**config.mk**
```make
export PLATFORM = ihp-sg13g2
export DESIGN_NAME = dma_copy_engine
export DESIGN_NICKNAME = d
export VERILOG_FILES = /design/src/rtl/dma_pkg.sv /design/src/rtl/dma_addr_counter.sv /design/src/rtl/dma_copy_engine.sv
export SDC_FILE = /design/constraint.sdc
export NUM_CORES = 1
export LEC_CHECK = 0
export ABC_AREA = 1
export BUFFER_PORTS_ARGS = -buffer_cell sg13g2_buf_2
export CAP_MARGIN = 20
export CORE_ASPECT_RATIO = 1.75
export CORE_UTILIZATION = 55
export DETAILED_ROUTE_END_ITERATION = 7
export GPL_TIMING_DRIVEN = 0
export PLACE_DENSITY_LB_ADDON = 0.15
export SLEW_MARGIN = 5
export SYNTH_ARGS = -nofsm -noshare
export SYNTH_HDL_FRONTEND = slang
export SYNTH_SLANG_ARGS = --single-unit
```
**constraint.sdc**
```tcl
create_clock -name clk -period 3.05 [get_ports clk]
set_input_delay 0.4575 -clock clk [delete_from_list [all_inputs] [get_ports clk]]
set_output_delay 0.4575 -clock clk [all_outputs]
set_load 0.01 [all_outputs]
```
**src/rtl/dma_pkg.sv**
```systemverilog
// dma_pkg: shared definitions for the DMA copy engine.
//   - DMA_ADDR_W / DMA_LEN_W : default word-address and length widths
//   - dma_state_e            : copy-engine FSM states
package dma_pkg;

  localparam int DMA_ADDR_W = 10;
  localparam int DMA_LEN_W  = 11;

  typedef enum logic [1:0] {
    IDLE  = 2'd0,
    READ  = 2'd1,
    WRITE = 2'd2,
    DONE  = 2'd3
  } dma_state_e;

endpackage

```
**src/rtl/dma_addr_counter.sv**
```systemverilog
// dma_addr_counter: word index and wrapped address generation for the copy engine.
// Ports:
//   clk, rst          - clock, synchronous active-high reset
//   load_i            - latch bases/length and clear the index (accepted start)
//   inc_i             - advance the index (end of a WRITE cycle)
//   src_base_i        - source base, low ADDR_W bits
//   dst_base_i        - destination base, low ADDR_W bits
//   length_i          - requested word count (clamped to 2^ADDR_W)
//   src_addr_next_o   - src + idx + 1, wrapped (address of the following READ)
//   dst_addr_o        - dst + idx, wrapped (address of the current word's WRITE)
//   last_o            - the current index is the final word of the transfer
module dma_addr_counter #(
  parameter int ADDR_W = 10,
  parameter int LEN_W  = 11
) (
  input  logic              clk,
  input  logic              rst,
  input  logic              load_i,
  input  logic              inc_i,
  input  logic [ADDR_W-1:0] src_base_i,
  input  logic [ADDR_W-1:0] dst_base_i,
  input  logic [LEN_W-1:0]  length_i,
  output logic [ADDR_W-1:0] src_addr_next_o,
  output logic [ADDR_W-1:0] dst_addr_o,
  output logic              last_o
);

  localparam logic [LEN_W-1:0] MAX_LEN = LEN_W'(1) << ADDR_W;

  logic [ADDR_W-1:0] src_q;
  logic [ADDR_W-1:0] dst_q;
  logic [LEN_W-1:0]  len_q;
  logic [LEN_W-1:0]  idx_q;
  logic [ADDR_W-1:0] idx_lo;

  always_ff @(posedge clk) begin
    if (rst) begin
      src_q <= '0;
      dst_q <= '0;
      len_q <= '0;
      idx_q <= '0;
    end else if (load_i) begin
      src_q <= src_base_i;
      dst_q <= dst_base_i;
      len_q <= (length_i > MAX_LEN) ? MAX_LEN : length_i;
      idx_q <= '0;
    end else if (inc_i) begin
      idx_q <= idx_q + LEN_W'(1);
    end
  end

  // The index never exceeds 2^ADDR_W-1 while addressing, so its low bits
  // are enough; ADDR_W-wide sums wrap modulo 2^ADDR_W by truncation.
  assign idx_lo          = idx_q[ADDR_W-1:0];
  assign src_addr_next_o = src_q + idx_lo + ADDR_W'(1);
  assign dst_addr_o      = dst_q + idx_lo;
  assign last_o          = (idx_q + LEN_W'(1)) == len_q;

endmodule

```
**src/rtl/dma_copy_engine.sv**
```systemverilog
// dma_copy_engine: memory-to-memory block copy, one word per two cycles.
// Optional feature macro: DMA_CHECKSUM_EN (adds the checksum output).
// Ports:
//   clk, rst          - clock, synchronous active-high reset
//   start             - copy request, only honoured in IDLE
//   src_base/dst_base - word base addresses (low ADDR_W bits used)
//   length            - word count, clamped to 2^ADDR_W
//   busy              - high while reading/writing
//   done              - one-cycle completion pulse
//   mem_addr          - word address to the data memory (upper bits zero)
//   mem_read          - read strobe
//   mem_write_enable  - write strobe (memory commits on the negedge)
//   mem_write_data    - write data
//   mem_read_data     - combinational read data for mem_addr
//   checksum          - wrapping sum of words read (DMA_CHECKSUM_EN only)
module dma_copy_engine
  import dma_pkg::*;
#(
  parameter int ADDR_W = DMA_ADDR_W,
  parameter int LEN_W  = DMA_LEN_W
) (
  input  logic              clk,
  input  logic              rst,
  input  logic              start,
  input  logic [31:0]       src_base,
  input  logic [31:0]       dst_base,
  input  logic [LEN_W-1:0]  length,
  output logic              busy,
  output logic              done,
  output logic [31:0]       mem_addr,
  output logic              mem_read,
  output logic              mem_write_enable,
  output logic [31:0]       mem_write_data,
`ifdef DMA_CHECKSUM_EN
  output logic [31:0]       checksum,
`endif
  input  logic [31:0]       mem_read_data
);

  dma_state_e state_q, state_d;

  logic              busy_q, busy_d;
  logic              done_q, done_d;
  logic              rd_q, rd_d;
  logic              we_q, we_d;
  logic [ADDR_W-1:0] addr_q, addr_d;
  logic [31:0]       wdata_q, wdata_d;

  logic              accept;
  logic [ADDR_W-1:0] src_addr_next;
  logic [ADDR_W-1:0] dst_addr;
  logic              last_word;

  // Only the low ADDR_W bits of the bases address memory.
  logic unused_base_bits;
  assign unused_base_bits = ^{src_base[31:ADDR_W], dst_base[31:ADDR_W]};

  assign accept = (state_q == IDLE) && start;

  dma_addr_counter #(
    .ADDR_W (ADDR_W),
    .LEN_W  (LEN_W)
  ) u_addr_counter (
    .clk             (clk),
    .rst             (rst),
    .load_i          (accept),
    .inc_i           (state_q == WRITE),
    .src_base_i      (src_base[ADDR_W-1:0]),
    .dst_base_i      (dst_base[ADDR_W-1:0]),
    .length_i        (length),
    .src_addr_next_o (src_addr_next),
    .dst_addr_o      (dst_addr),
    .last_o          (last_word)
  );

  // State and output registers.
  always_ff @(posedge clk) begin
    if (rst) begin
      state_q <= IDLE;
      busy_q  <= 1'b0;
      done_q  <= 1'b0;
      rd_q    <= 1'b0;
      we_q    <= 1'b0;
      addr_q  <= '0;
      wdata_q <= '0;
    end else begin
      state_q <= state_d;
      busy_q  <= busy_d;
      done_q  <= done_d;
      rd_q    <= rd_d;
      we_q    <= we_d;
      addr_q  <= addr_d;
      wdata_q <= wdata_d;
    end
  end

  // Next-state logic.
  always_comb begin
    state_d = state_q;
    unique case (state_q)
      IDLE: begin
        if (start) state_d = (length == '0) ? DONE : READ;
      end
      READ:  state_d = WRITE;
      WRITE: state_d = last_word ? DONE : READ;
      DONE:  state_d = IDLE;
      default: state_d = IDLE;
    endcase
  end

  // Outputs are registered, so their next values are decoded from the next
  // state: what the memory sees in a cycle was settled at the edge before it.
  always_comb begin
    busy_d  = 1'b0;
    done_d  = 1'b0;
    rd_d    = 1'b0;
    we_d    = 1'b0;
    addr_d  = '0;
    wdata_d = '0;
    unique case (state_d)
      READ: begin
        busy_d = 1'b1;
        rd_d   = 1'b1;
        // The first READ uses the base straight from the request, since the
        // counter only latches it at this same edge.
        addr_d = (state_q == IDLE) ? src_base[ADDR_W-1:0] : src_addr_next;
      end
      WRITE: begin
        busy_d  = 1'b1;
        we_d    = 1'b1;
        addr_d  = dst_addr;
        // The write-data register doubles as the one-word buffer.
        wdata_d = mem_read_data;
      end
      DONE: done_d = 1'b1;
      default: ;
    endcase
  end

  assign busy             = busy_q;
  assign done             = done_q;
  assign mem_read         = rd_q;
  assign mem_write_enable = we_q;
  assign mem_write_data   = wdata_q;
  assign mem_addr         = {{(32-ADDR_W){1'b0}}, addr_q};

`ifdef DMA_CHECKSUM_EN
  logic [31:0] checksum_q;

  always_ff @(posedge clk) begin
    if (rst) begin
      checksum_q <= '0;
    end else if (accept) begin
      checksum_q <= '0;
    end else if (state_q == READ) begin
      checksum_q <= checksum_q + mem_read_data;
    end
  end

  assign checksum = checksum_q;
`endif

endmodule

```
# After elaboration in Yosys (flattened, before gate mapping)
# Index checks and enable logic that the tools add are counted.
totals:
  word_cells: 41
  register_bits: 90
  output_inout_bits: 68
classes:
  n_addsub: 4
  n_lt_le_gt_ge: 1
  reduce_logical: 6
  bitwise: 1
  eq_ne: 7
  n_mux: 11
op_table:
  columns: ["cell", "n"]
  rows:
  - ["adder 10 bit", 2]
  - ["case mux 10 bit (2 select lines)", 1]
  - ["adder 11 x 1 -> 11 bit, second input constant", 1]
  - ["== test 11 bit", 1]
  - ["greater-than comparator 11 bit, second input constant", 1]
  - ["zero test 11 bit", 1]
  - ["2-to-1 mux 11 bit", 1]
  - ["adder 10 x 1 -> 10 bit, second input constant", 1]
  - ["2-to-1 mux 10 bit", 1]
  - ["== test 2 bit, second input constant", 4]
  - ["case mux 2 bit (4 select lines)", 1]
  - ["2-to-1 mux 2 bit", 3]
  - ["OR reduction 2 bit", 3]
  - ["== test 2 x 1 -> 1 bit, second input constant", 2]
  - ["2-to-1 mux 1 bit", 4]
  - ["zero test 2 bit", 1]
  - ["logical AND 1 bit", 1]
  - ["inverter 1 bit", 1]

# Depth between registers and ports, before layout
# Gate-level depths: netlist of the first run.
depth:
  word_depth: 7
  depth_mapped: 16

# By module
# A second synthesis of the first run with hierarchy kept.
hier_totals:
  hier_cells: 509
  area_unflattened_um2: 8237.0
modules_own_cells:
  columns: ["module", "area_each_um2", "n_inst", "cells_per_inst", "seq_area_each_um2"]
  rows:
  - ["dma_addr_counter", 4530.2, 1, 303, 2057.5]
  - ["dma_copy_engine", 3706.8, 1, 206, 2351.5]

# Worst setup path before layout of the first run
# OpenSTA, ideal clock, no wires.
synth_path:
  path_type: "register to register"
  start: "reg u_addr_counter.idx_q[0]"
  end: "reg addr_q[4]"
  path_buffers: 2
  synth_period_minus_slack_ns: 1.726
  stages_incl_launch_ff: 17
  arrival_ns: 1.605
  setup_time_ns: 0.122
  slack_ns: 1.324
  cell_sequence: "dfrbpq_1 > buf_16 > nand3_1 > nor2_2 > nand3_1 > nor2_2 > nand2_2 > nor2_2 > nand2_2 > xor2_1 > xor2_1 > nand3_1 > nand3b_1 > nor2_2 > nor2_2 > buf_8 > a21oi_2"
synth_via:
  elab_chain_cells: 6
  elab_cells_between_ends: 11
  cone_classes: "add/sub (4); eq/ne (3); mux (4)"
synth_rtl:
  columns: ["element", "line", "source"]
  rows:
  - ["from (decl)", "dma_addr_counter.sv:33", "logic [LEN_W-1:0] idx_q;"]
  - ["from (signal assigned)", "dma_addr_counter.sv:48", "idx_q <= idx_q + LEN_W'(1);"]
  - ["adder 11 x 1 -> 11 bit", "dma_addr_counter.sv:57", "assign last_o = (idx_q + LEN_W'(1)) == len_q;"]
  - ["== test 11 bit", "dma_addr_counter.sv:57", null]
  - ["2-to-1 mux 2 bit", "dma_copy_engine.sv:105", "WRITE: state_d = last_word ? DONE : READ;"]
  - ["case mux 2 bit (4 select lines)", "dma_copy_engine.sv:100", "unique case (state_q)"]
  - ["== test 2 bit or == test 2 x 1 -> 1 bit (tied branches)", "dma_copy_engine.sv:120", "unique case (state_d)"]
  - ["case mux 10 bit (2 select lines) (*)", "dma_copy_engine.sv:120", null]
  - ["to (signal assigned)", "dma_copy_engine.sv:92", "addr_q <= addr_d;"]
  - ["to (decl)", "dma_copy_engine.sv:46", "logic [ADDR_W-1:0] addr_q, addr_d;"]
# Mark *: on every way between the ends. The rest lies on a longest branch, timed or not.
# A chain may end at the register's enable or synchronous reset.

# Worst setup path in the final report of the first run
layout_path:
  start: "reg u_addr_counter.idx_q[0]"
  end: "reg addr_q[1]"
# The elaborated chain is that of the path after synthesis.

==> results of run 1 <==
==> tightest hold or removal path, delay by kind of cell (launching register included) <==
family	cells	cell delay, ps
AO/OA/AOI/OAI	1	40
flip-flops	1	180
AND/OR/NAND/NOR	1	40
==> flip-flops by register name (all words and copies together) (netlist names) <==
name / cells
mem_read: 1
u_addr_counter.len_q: 11
u_addr_counter.src_q: 10
mem_write_data: 32
done: 1
state_q: 2
busy: 1
addr_q: 10
mem_write_enable: 1
u_addr_counter.idx_q: 11
u_addr_counter.dst_q: 10
==> per-layer routing <==
layer / vias to the layer above / track usage
Metal1: 2051 / -
Metal2: 1518 / 0.2752
Metal3: 135 / 0.1195
Metal4: 0 / 0.003528
Metal5: - / 0
==> logic make-up (layout without fill, tap and decap cells) <==
| logic type | count (synthesis) | count (layout) | share of synthesized area |
|---|---|---|---|
| AO/OA/AOI/OAI | 85 | 85 | 0.1041 |
| XOR/XNOR | 35 | 35 | 0.06312 |
| buffers and inverters | 81 | 232 | 0.07530 |
| flip-flops | 90 | 90 | 0.5478 |
| other | 2 | 112 | 0.001804 |
| AND/OR/NAND/NOR | 201 | 201 | 0.2079 |
==> cell usage after synthesis, types with 2 or more instances <==
library cell	number	area [um2]
nor2b_1	33	299.4
xnor2_1	18	261.3
inv_1	40	217.7
buf_1	34	246.8
and2_1	2	18.14
a21oi_2	8	116.1
o21ai_1	40	362.9
buf_8	3	70.76
nand2_2	2	21.77
nand3b_1	6	76.20
a22oi_1	9	97.64
a21oi_1	26	235.9
a21o_1	2	25.40
nor2_1	31	225.0
nor2_2	6	65.32
nor4_1	2	21.77
nand3_1	28	254.0
nand2b_1	12	108.9
nand2_1	74	537.1
xor2_1	17	246.8
buf_2	2	18.14
nor3_1	5	45.36
dfrbpq_1	90	4409
==> through the flow <==
step / hold WS, ps / util / std cells
5_1_grt: 270.5 / 0.7653 / 755
6_report: 302.9 / 0.7653 / 755
3_3_place_gp: 289.6 / 0.7009 / 715
2_1_floorplan: 276.1 / - / 604
3_5_place_dp: 296.1 / 0.7096 / 732
4_1_cts: 293.8 / 0.7653 / 755
==> placed cells by master (no fill, tap or decap) <==
cell type,instances
a21oi_2,8
buf_16,17
nor4_1,2
o21ai_1,40
nor3_1,5
buf_1,51
nand2_2,2
nor2b_1,33
dfrbpq_1,90
xor2_1,17
nor2_1,31
inv_2,1
buf_2,113
and2_1,2
nand2_1,74
a21oi_1,26
inv_1,46
xnor2_1,18
buf_8,4
nand3b_1,6
nor2_2,6
tiehi,90
a22oi_1,9
a21o_1,2
tielo,22
nand3_1,28
nand2b_1,12
==> layout make-up <==
cell class / count / area [um2] / area share
Timing Repair Buffer: 128 / 1130 / 0.1051
Inverter: 41 / 225.0 / 0.02091
Clock inverter: 6 / 32.66 / 0.003035
Tie cell: 112 / 812.9 / 0.07555
Multi-Input combinational cell: 321 / 3019 / 0.2806
Clock buffer: 17 / 749.3 / 0.06965
Sequential cell: 90 / 4409 / 0.4098
Buffer: 40 / 381.0 / 0.03541
==> worst max-delay path by stage <==
stage / startpoint / end / slack [ps] / cells after the start
after floorplan: u_addr_counter.idx_q[0]$_SDFFE_PP0P_ / addr_q[4]$_SDFF_PP0_ / 1320 / 16
after global placement: u_addr_counter.idx_q[0]$_SDFFE_PP0P_ / addr_q[8]$_SDFF_PP0_ / 1000 / 15
after detailed placement: u_addr_counter.idx_q[0]$_SDFFE_PP0P_ / addr_q[1]$_SDFF_PP0_ / 520 / 18
after CTS: u_addr_counter.idx_q[0]$_SDFFE_PP0P_ / addr_q[1]$_SDFF_PP0_ / 490 / 18
after global routing: u_addr_counter.idx_q[0]$_SDFFE_PP0P_ / addr_q[1]$_SDFF_PP0_ / 250 / 17
final: u_addr_counter.idx_q[0]$_SDFFE_PP0P_ / addr_q[1]$_SDFF_PP0_ / 510 / 18
==> where the power goes <==
part	internal, mW	switching (mW)
clock	0.790	0.344
combinational	0.0961	0.131
sequential	1.66	0.0174
==> out/metrics.yaml, run 1 <==
clocking:
  clk_pin_slew_ps: 30
  hold_buffers: 0
  clock_sinks: 90
  cts_buffers: 17
  htreeDepth: 4
  clock_latency_ps: 300
  cts_post_setup_buffers_inserted: 0
  cts_buffer_depth: 2
  cts_resized: 0
  cts_root_buf: "buf_8"
  cts_tree: "done"
cells_and_area:
  area_growth_pct: 33.68
  finalInstanceArea_um2: 10760
  drive_gt1_frac: 0.2000
  diodes: 0
  num-nets-final: 861
  fillCellCount: 617
floorplanning:
  dieArea_um2: 24660
  ios: 178
  die_h_um: 195.0
  rows: 41
  dieWidth_um: 126.4
  placeableCoreArea_um2: 14060
  n_tap_cell: 0
  start_util: 0.5725
route:
  drtAntennaViolNets: 0
  metal4_length_mm: 1.157
  route.top_layer_used: "Metal4"
  routed_wirelength_mm: 16.75
  vias: 3704
  wl_metal3_mm: 5.997
  first_pass_iters: 4
  drt-initial-drc-count: 221
  wl_metal2_mm: 9.596
  wire_per_inst_um: 22.19
  viasPerCell: 4.906
  drcViolationCount: 0
sta:
  drv_fanout: 1
  finalSetupTns_ps: 0
  maxSlewViolCount: 0
  rsz0062_at_grt: "no"
  fmax_mhz: 394.0
  layout_setup_ws_ps: 512.1
  period_share: 0.8321
  min_period_ps: 2538
  worstMarginPinSlew_ps: 333.1
  timing.slew.headroom: 0.8672
  finClkSkew_ps: 4.991
  hold_viol: 0
  setup_viol: 0
pwr:
  ir_worst_vdd_mv: 6.994
  power.total_mw: 3.041
  power_per_cell_area_nw_per_um2: 282.6
  leakage_nw: 278.1
critical_path:
  crit_family: "simple AND/OR/NAND/NOR gates"
  max_stage_delay_ps: 250
  cp_max_fo: 8
  worstReg2RegEnd: "addr_q[1]$_SDFF_PP0_"
  worstSetupPathType: "flop to flop"
  cp_slowest_cell: "buf_1"
  worstPathArrival_ps: 2700
  cp_common_cell: "nor2_2"
  crit_path_start_kind: "flop"
  worstReg2RegStart: "u_addr_counter.idx_q[0]$_SDFFE_PP0P_"
  rr_worst_depth: 18
  r2r_slack_ps: 510
  required_ps: 3210
  crit_path_end_kind: "flop"
  worstPathCellList: "buf_16, buf_1, nand3_1, nor2_2, nand3_1, nor2_2, nand2_2, nor2_2, nand2_2, xor2_1, xor2_1, nand3_1, nand3b_1, nor2_2, nor2_2, buf_8, buf_1, a21oi_2"
  worst-path-buf-inv: 4
place:
  gp_congestion: 0.6379
  preCtsSetupSlack_ps: 522.4
  io_buffers: 111
  dp_hpwl_mm: 14.16
  placed_area_um2: 9977
synth:
  netlist_area_um2: 8049
  ys_seq_area_frac: 0.5478
  ys_ff_latch: 90
  avgSynthCellArea_um2: 16.29
  ys.flop_type: "dfrbpq_1"
  syn_inst: 494
  yosys_warnings: 1
  synth_cell_types: 27
global_route:
  track_usage: 0.09524
  grt_max_degree: 17
  grt_pass1_wl_mm: 25.13
  first_global_vias: 3539
  gr-total-overflow: 0
  antenna_found_initial: 0
min_path:
  worstHoldStart: "u_addr_counter.src_q[9]$_SDFFE_PP0P_"
  hold_end: "u_addr_counter.src_q[9]$_SDFFE_PP0P_"
  hold_path_depth: 2
  holdCritPathClass: "flop to flop"
job:
  drv_cap: 0
status:
  violations: "max-fanout violations"
  outcome: "complete, but fails checks"
Note: power is estimated with default switching activity, not from simulation.
==> run 2, diff against run 1 <==
--- a/config.mk
+++ b/config.mk
@@ -5,11 +5,11 @@
 export SDC_FILE = /design/constraint.sdc
 export NUM_CORES = 1
 export LEC_CHECK = 0
-export ABC_AREA = 1
+export ABC_AREA = 0
 export BUFFER_PORTS_ARGS = -buffer_cell sg13g2_buf_2
 export CAP_MARGIN = 20
 export CORE_ASPECT_RATIO = 1.75
-export CORE_UTILIZATION = 55
+export CORE_UTILIZATION = 47
 export DETAILED_ROUTE_END_ITERATION = 7
 export GPL_TIMING_DRIVEN = 0
 export PLACE_DENSITY_LB_ADDON = 0.15
==> constraint.sdc (replaced) <==
create_clock -name clk -period 2.1 [get_ports clk]
set_input_delay 0.315 -clock clk [delete_from_list [all_inputs] [get_ports clk]]
set_output_delay 0.315 -clock clk [all_outputs]
set_load 0.01 [all_outputs]
==> out/metrics.yaml, run 2 <==
clocking:
  htreeDepth: 4  # unchanged
  clk_pin_slew_ps: 30  # about the same
  cts_buffers: 17  # unchanged
  cts_buffer_depth: 2  # unchanged
  clock_sinks: 90  # unchanged
  cts_tree: "done"  # unchanged
  clock_latency_ps: 300  # about the same
  cts_root_buf: "buf_8"  # unchanged
synth:
  netlist_top_cells_count: "dfrbpq_1, nand2_1, buf_1, nor2_1, a21oi_1"  # was dfrbpq_1, nand2_1, inv_1, o21ai_1, buf_1
  yosys.area.top_type: "dfrbpq_1"  # unchanged
  yosys.cell_count.top_type: "dfrbpq_1"  # unchanged
  synth_top_area_frac: 0.4823  # was 0.5478
  synth_cell_types: 34  # was 27
  ys_seq_area_frac: 0.4823  # was 0.5478
  ys.flop_type: "dfrbpq_1"  # unchanged
  ys_ff_latch: 90  # unchanged
  avgSynthCellArea_um2: 15.68  # was 16.29 um2
  synth_area_leaders: "dfrbpq_1, nand2_1, xnor2_1"  # was dfrbpq_1, nand2_1, o21ai_1
  yosys_warnings: 1  # unchanged
  syn_inst: 583  # was 494
  netlist_area_um2: 9143  # was 8049 um2
pwr:
  switching_power_uw: 757.8  # was 492.5 uW
  combinationalPowerShare: 0.076  # was 0.075
  pwr-share-clk: 0.378  # was 0.373
  sw_frac_of_total: 0.1704  # was 0.1620
  p_int_mw: 3.688  # was 2.548 mW
  power_per_cell_area_nw_per_um2: 370.2  # was 282.6 nW/um2
  ir_worst_vdd_mv: 5.446  # was 6.994 mV
  leakage_nw: 507.2  # was 278.1 nW
  power.total_mw: 4.446  # was 3.041 mW
  seqPwrFrac: 0.545  # was 0.552
status:
  outcome: "complete, but fails checks"  # unchanged
  violations: "max-fanout violations"  # unchanged
cells_and_area:
  num-nets-final: 968  # was 861
  layout_common_cells: "buf_2, dfrbpq_1, tiehi, nand2_1, buf_1"  # unchanged
  diodes: 0  # unchanged
  largest_register_ffs: 32  # unchanged
  fin_cells: 862  # was 755
  drive_gt1_frac: 0.1752  # was 0.2000
  area_growth_pct: 31.36  # was 33.68%
  final_common_cell: "buf_2"  # unchanged
sta:
  setup_viol: 0  # unchanged
  worstMarginPinSlew_ps: 399.2  # was 333.1 ps
  fmax_mhz: 507.0  # was 394.0 MHz
  finClkSkew_ps: 11.51  # was 4.991 ps
  maxSlewViolCount: 0  # unchanged
  period_share: 0.9392  # was 0.8321
  finalSetupTns_ps: 0  # unchanged
  rsz0062_at_grt: "no"  # unchanged
  drv_fanout: 1  # unchanged
  hold_viol: 0  # unchanged
  min_period_ps: 1972  # was 2538 ps
  timing.slew.headroom: 0.8408  # was 0.8672
critical_path:
  cp_slowest_cell: "dfrbpq_1"  # was buf_1
  worst-path-buf-inv: 6  # was 4
  crit_start: "u_addr_counter.idx_q[3]$_SDFFE_PP0P_"  # was u_addr_counter.idx_q[0]$_SDFFE_PP0P_
  crit_family: "simple AND/OR/NAND/NOR gates"  # unchanged
  required_ps: 2280  # was 3210 ps
  rr_worst_depth: 14  # was 18
  cp_common_cell: "buf_2"  # was nor2_2
  crit_path_start_kind: "flop"  # unchanged
  crit_path_end_kind: "flop"  # unchanged
  worstReg2RegStart: "u_addr_counter.idx_q[3]$_SDFFE_PP0P_"  # was u_addr_counter.idx_q[0]$_SDFFE_PP0P_
  cp_max_fo: 8  # unchanged
  r2r_slack_ps: 130  # was 510 ps
  worstSetupPathType: "flop to flop"  # unchanged
  max_stage_delay_ps: 210  # was 250 ps
  worstPathArrival_ps: 2150  # was 2700 ps
  worstPathCellList: "buf_16, and4_1, buf_8, buf_2, nand4_1, buf_2, xnor2_1, a221oi_1, buf_2, nor2_2, nor4_2, buf_2, nand4_1, nand4_1"  # was buf_16, buf_1, nand3_1, nor2_2, nand3_1, nor2_2, nand2_2, nor2_2, nand2_2, xor2_1, xor2_1, nand3_1, nand3b_1, nor2_2, nor2_2, buf_8, buf_1, a21oi_2
  endpoint: "addr_q[9]$_SDFF_PP0_"  # was addr_q[1]$_SDFF_PP0_
  cp_num_cells: 14  # was 18
  worstReg2RegEnd: "addr_q[9]$_SDFF_PP0_"  # was addr_q[1]$_SDFF_PP0_
global_route:
  first_global_vias: 4400  # was 3539
  track_usage: 0.09263  # was 0.09524
  grt_max_degree: 17  # unchanged
  grt_pass1_wl_mm: 31.18  # was 25.13 mm
  gr-total-overflow: 0  # unchanged
  antenna_found_initial: 0  # unchanged
floorplanning:
  dieArea_um2: 30830  # was 24660 um2
  start_util: 0.4794  # was 0.5725
  rows: 48  # was 41
  placeableCoreArea_um2: 19070  # was 14060 um2
  n_tap_cell: 0  # unchanged
  ios: 178  # unchanged
  die_h_um: 219.5  # was 195.0 um
  dieWidth_um: 140.4  # was 126.4 um
route:
  wl_metal3_mm: 7.785  # was 5.997 mm
  metal4_length_mm: 1.397  # was 1.157 mm
  drtAntennaViolNets: 0  # unchanged
  wire_per_inst_um: 24.07  # was 22.19 um
  drt-initial-drc-count: 402  # was 221
  drcViolationCount: 0  # unchanged
  routed_wirelength_mm: 20.75  # was 16.75 mm
  vias: 4654  # was 3704
  viasPerCell: 5.399  # was 4.906
  first_pass_iters: 5  # was 4
  wl_metal2_mm: 11.56  # was 9.596 mm
place:
  dp.cells: 828  # was 732
  gp_congestion: 0.5364  # was 0.6379
  io_buffers: 110  # was 111
  dp_hpwl_mm: 17.23  # was 14.16 mm
min_path:
  holdCritPathClass: "input pin to flop"  # was flop to flop
job:
  drv_cap: 0  # unchanged
## run 2: cell types whose count changed after synthesis, moves of 17 or more
cell / delta
nand3_1: -18
buf_1: +18
and2_1: +38
inv_1: -17
xnor2_1: +22
nor2b_1: -25
## run 2: final cells by class
class / instances / area, um2
multi-input cells: 407 / 4044
repair buffers: 146 / 1286
inverters: 23 / 125.2
plain buffers: 61 / 549.8
clock buffers: 17 / 749.3
tie cells: 112 / 812.9
fillers: 1009 / 7063
flip-flops and latches: 90 / 4409
clock inverters: 6 / 32.66
## run 2: worst min path at each step
stage | start | to | slack (ps) | cells after the start
3_3_place_gp | u_addr_counter.len_q[5]$_SDFFE_PP0P_ | u_addr_counter.len_q[5]$_SDFFE_PP0P_ | 290 | 2
5_1_grt | mem_read_data[23] | mem_write_data[23]$_SDFF_PP0_ | 120 | 2
2_1_floorplan | u_addr_counter.len_q[5]$_SDFFE_PP0P_ | u_addr_counter.len_q[5]$_SDFFE_PP0P_ | 280 | 2
6_report | mem_read_data[31] | mem_write_data[31]$_SDFF_PP0_ | 160 | 2
3_5_place_dp | u_addr_counter.len_q[6]$_SDFFE_PP0P_ | u_addr_counter.len_q[6]$_SDFFE_PP0P_ | 300 | 2
4_1_cts | mem_read_data[18] | mem_write_data[18]$_SDFF_PP0_ | 140 | 2
## run 2: logic make-up (layout without fill, tap and decap cells)
logic type / Yosys count / in the layout / share of synthesized area
xor gates and xnor gates: 54 / 54 / 0.08573
buffers and inverters: 84 / 253 / 0.07383
other: 2 / 112 / 0.001588
muxes: 5 / 5 / 0.009923
AOI/OAI and AO/OA: 99 / 99 / 0.1115
and+or+nand+nor: 249 / 249 / 0.2352
DFF: 90 / 90 / 0.4823
## run 2: timing repair
item                                    4_1_cts  5_1_grt
pin swaps                                     3        5
setup buffers                                 4        6
hold buffers                                  0        0
gates resized for setup                       2        0
endpoints found under the setup margin       11       11
## run 2: worst register-to-register path: stages, from the launching register on
cell and delay [ps]:
dfrbpq_1 210, buf_16 90, and4_1 180, buf_8 100, buf_2 110, nand4_1 130
buf_2 120, xnor2_1 90, a221oi_1 150, buf_2 120, nor2_2 60, nor4_2 130
buf_2 150, nand4_1 140, nand4_1 70
## run 2: per-layer routing
| metal | global-route usage | part of all wire | vias to the layer above |
|---|---|---|---|
| Metal5 | 0 | 0.00043 | - |
| Metal4 | 0.002970 | 0.067 | 2 |
| Metal3 | 0.1187 | 0.38 | 191 |
| Metal2 | 0.2662 | 0.56 | 2021 |
| Metal1 | - | - | 2440 |
## run 2: stage by stage
stage | cell area (um2) | setup slack [ps] | util | hold WS (ps)
after global routing | 12010 | 5.960 | 0.6297 | 116.2
after CTS | 11940 | 51.56 | 0.6260 | 144.0
after global placement | 10940 | -24.31 | 0.5735 | 293.4
after detailed placement | 11120 | -280.3 | 0.5830 | 297.5
after floorplan | 9941 | 484.0 | - | 282.9
final | 12010 | 127.8 | 0.6297 | 160.7
## run 2: power groups by stage
| stage | sequential, mW | clock [mW] | combinational, mW |
|---|---|---|---|
| after floorplan | 2.45 | 0 | 0.188 |
| after global placement | 2.44 | 0 | 0.307 |
| after detailed placement | 2.45 | 0 | 0.329 |
| after CTS | 2.43 | 1.72 | 0.333 |
| after global routing | 2.43 | 1.78 | 0.378 |
| final | 2.43 | 1.68 | 0.339 |
==> run 3, diff against run 2 <==
--- a/config.mk
+++ b/config.mk
@@ -6,11 +6,11 @@
 export NUM_CORES = 1
 export LEC_CHECK = 0
 export ABC_AREA = 0
-export BUFFER_PORTS_ARGS = -buffer_cell sg13g2_buf_2
 export CAP_MARGIN = 20
 export CORE_ASPECT_RATIO = 1.75
-export CORE_UTILIZATION = 47
+export CORE_UTILIZATION = 57
 export DETAILED_ROUTE_END_ITERATION = 7
+export DONT_BUFFER_PORTS = 1
 export GPL_TIMING_DRIVEN = 0
 export PLACE_DENSITY_LB_ADDON = 0.15
 export SLEW_MARGIN = 5
==> out/metrics.yaml, run 3 (synthesis gave the netlist of run 2 again) <==
route:
  drt-initial-drc-count: 331  # was 402
  vias: 4310  # was 4654
  viasPerCell: 5.724  # was 5.399
  first_pass_iters: 4  # was 5
  wl_metal2_mm: 10.52  # was 11.56 mm
  drcViolationCount: 0  # unchanged
  routed_wirelength_mm: 19.78  # was 20.75 mm
  metal4_length_mm: 1.817  # was 1.397 mm
  wl_metal3_mm: 7.409  # was 7.785 mm
  wire_per_inst_um: 26.27  # was 24.07 um
  drtAntennaViolNets: 0  # unchanged
sta:
  setup_viol: 0  # unchanged
  rsz0062_at_grt: "no"  # unchanged
  maxSlewViolCount: 0  # unchanged
  worstMarginPinSlew_ps: 430.6  # was 399.2 ps
  period_share: 0.9352  # was 0.9392
  hold-worst-slack_ps: 103.0  # was 160.7 ps
  finClkSkew_ps: 4.665  # was 11.51 ps
  min_period_ps: 1964  # was 1972 ps
  hold_viol: 0  # unchanged
  timing.slew.headroom: 0.8283  # was 0.8408
  drv_fanout: 1  # unchanged
  fmax_mhz: 509.2  # was 507.0 MHz
cells_and_area:
  fillCellCount: 705  # was 1009
  largest_register_ffs: 32  # unchanged
  num-nets-final: 859  # was 968
  diodes: 0  # unchanged
  fin_cells: 753  # was 862
  drive_gt1_frac: 0.05312  # was 0.1752
  layout_common_cells: "dfrbpq_1, tiehi, nand2_1, buf_1, nor2_1"  # was buf_2, dfrbpq_1, tiehi, nand2_1, buf_1
  finalInstanceArea_um2: 11010  # was 12010 um2
  finish.utilization: 0.7128  # was 0.6297
  area_growth_pct: 20.44  # was 31.36%
pwr:
  combinationalPowerShare: 0.061  # was 0.076
  power_per_cell_area_nw_per_um2: 397.0  # was 370.2 nW/um2
  pwr-share-clk: 0.381  # was 0.378
  leakage_nw: 340.4  # was 507.2 nW
  power.total_mw: 4.371  # was 4.446 mW
  seqPwrFrac: 0.557  # was 0.545
  switching_power_uw: 726.4  # was 757.8 uW
  p_int_mw: 3.644  # was 3.688 mW
  sw_frac_of_total: 0.1662  # was 0.1704
  ir_worst_vdd_mv: 5.778  # was 5.446 mV
floorplanning:
  placeableCoreArea_um2: 15450  # was 19070 um2
  rows: 43  # was 48
  start_util: 0.5918  # was 0.4794
  n_tap_cell: 0  # unchanged
  die_h_um: 202.5  # was 219.5 um
  dieArea_um2: 26480  # was 30830 um2
  ios: 178  # unchanged
  dieWidth_um: 130.7  # was 140.4 um
critical_path:
  worstSetupPathType: "flop to flop"  # unchanged
  crit_path_start_kind: "flop"  # unchanged
  required_ps: 2270  # was 2280 ps
  cp_max_fo: 8  # unchanged
  worstPathArrival_ps: 2140  # was 2150 ps
  crit_path_end_kind: "flop"  # unchanged
clocking:
  clock_latency_ps: 290  # was 300 ps
  clk_pin_slew_ps: 30  # about the same
  htreeDepth: 4  # unchanged
  cts_buffer_depth: 2  # unchanged
  cts_root_buf: "buf_8"  # unchanged
  cts_buffers: 17  # unchanged
  cts_tree: "done"  # unchanged
  clock_sinks: 90  # unchanged
global_route:
  grt_pass1_wl_mm: 29.58  # was 31.18 mm
  gr-total-overflow: 0  # unchanged
  track_usage: 0.1031  # was 0.09263
  first_global_vias: 4113  # was 4400
  antenna_found_initial: 0  # unchanged
  grt_max_degree: 17  # unchanged
min_path:
  holdCritPathClass: "input pin to flop"  # unchanged
place:
  dp.cells: 716  # was 828
  placed_area_um2: 10110  # was 11120 um2
  gp_congestion: 0.5797  # was 0.5364
  dp_hpwl_mm: 16.05  # was 17.23 mm
  io_buffers: 0  # was 110
job:
  drv_cap: 0  # unchanged
status:
  violations: "max-fanout violations"  # unchanged
  outcome: "complete, but fails checks"  # unchanged
## run 3: changes by cell type in the layout (fill, tap and decap cells not counted), sizes merged
cell / before / now
buf: 224 / 115
## run 3: through the flow
stage                     setup slack [ps]  TNS, ps
after global routing                 11.37        0
after CTS                            7.155        0
final                                136.1        0
after floorplan                      484.0        0
after global placement              -4.922   -10.24
after detailed placement            -272.6    -2285
## run 3: power groups by stage
stage / clock [mW] / combinational, mW / sequential (mW)
after CTS: 1.69 / 0.257 / 2.44
after detailed placement: 0 / 0.253 / 2.46
final: 1.67 / 0.268 / 2.44
after global routing: 1.75 / 0.301 / 2.44
after global placement: 0 / 0.231 / 2.46
after floorplan: 0 / 0.188 / 2.45
## run 3: repair_timing
action / CTS / global route
pin swaps: 3 / 6
hold buffers: 0 / 0
setup buffers: 4 / 7
resized for setup: 0 / 3
setup endpoints to repair: 11 / 11
## run 3: final timing paths
check / startpoint / end / slack, ps / depth (start not counted)
hold reg to reg: u_addr_counter.len_q[6]$_SDFFE_PP0P_ / u_addr_counter.len_q[6]$_SDFFE_PP0P_ / 310 / 2
hold / removal: mem_read_data[0] / mem_write_data[0]$_SDFF_PP0_ / 100 / 1
setup reg to reg: u_addr_counter.idx_q[0]$_SDFFE_PP0P_ / addr_q[1]$_SDFF_PP0_ / 140 / 13
setup / recovery: u_addr_counter.idx_q[0]$_SDFFE_PP0P_ / addr_q[1]$_SDFF_PP0_ / 140 / 13
## run 3: metal layers
layer | global-route usage | vias to the layer above | share of wire
Metal1 | - | 2210 | -
Metal2 | 0.2858 | 1905 | 0.53
Metal3 | 0.1308 | 188 | 0.37
Metal4 | 0.01803 | 7 | 0.092
Metal5 | 0 | - | 0.0018
## run 3: final cells by class
| cell class | count | area (um2) | share of cell area |
|---|---|---|---|
| buffer | 61 | 551.6 | 0.05009 |
| clock buffer | 17 | 749.3 | 0.06805 |
| clock inverter | 6 | 32.66 | 0.002966 |
| inverter | 23 | 125.2 | 0.01137 |
| multi-input combinational | 407 | 4044 | 0.3673 |
| sequential | 90 | 4409 | 0.4004 |
| tie | 112 | 812.9 | 0.07382 |
| timing repair buffer | 37 | 286.7 | 0.02603 |
## run 3: critical path, cell delays in order, from the launching register on
cell and delay (ps):
dfrbpq_1 190, buf_8 80, buf_1 100, buf_1 210, nand4_1 170, buf_4 120
nor4_1 170, nor4_1 110, or4_1 250, nor2_2 90, nor4_2 60, nor2_2 70
buf_2 160, nor2_1 70
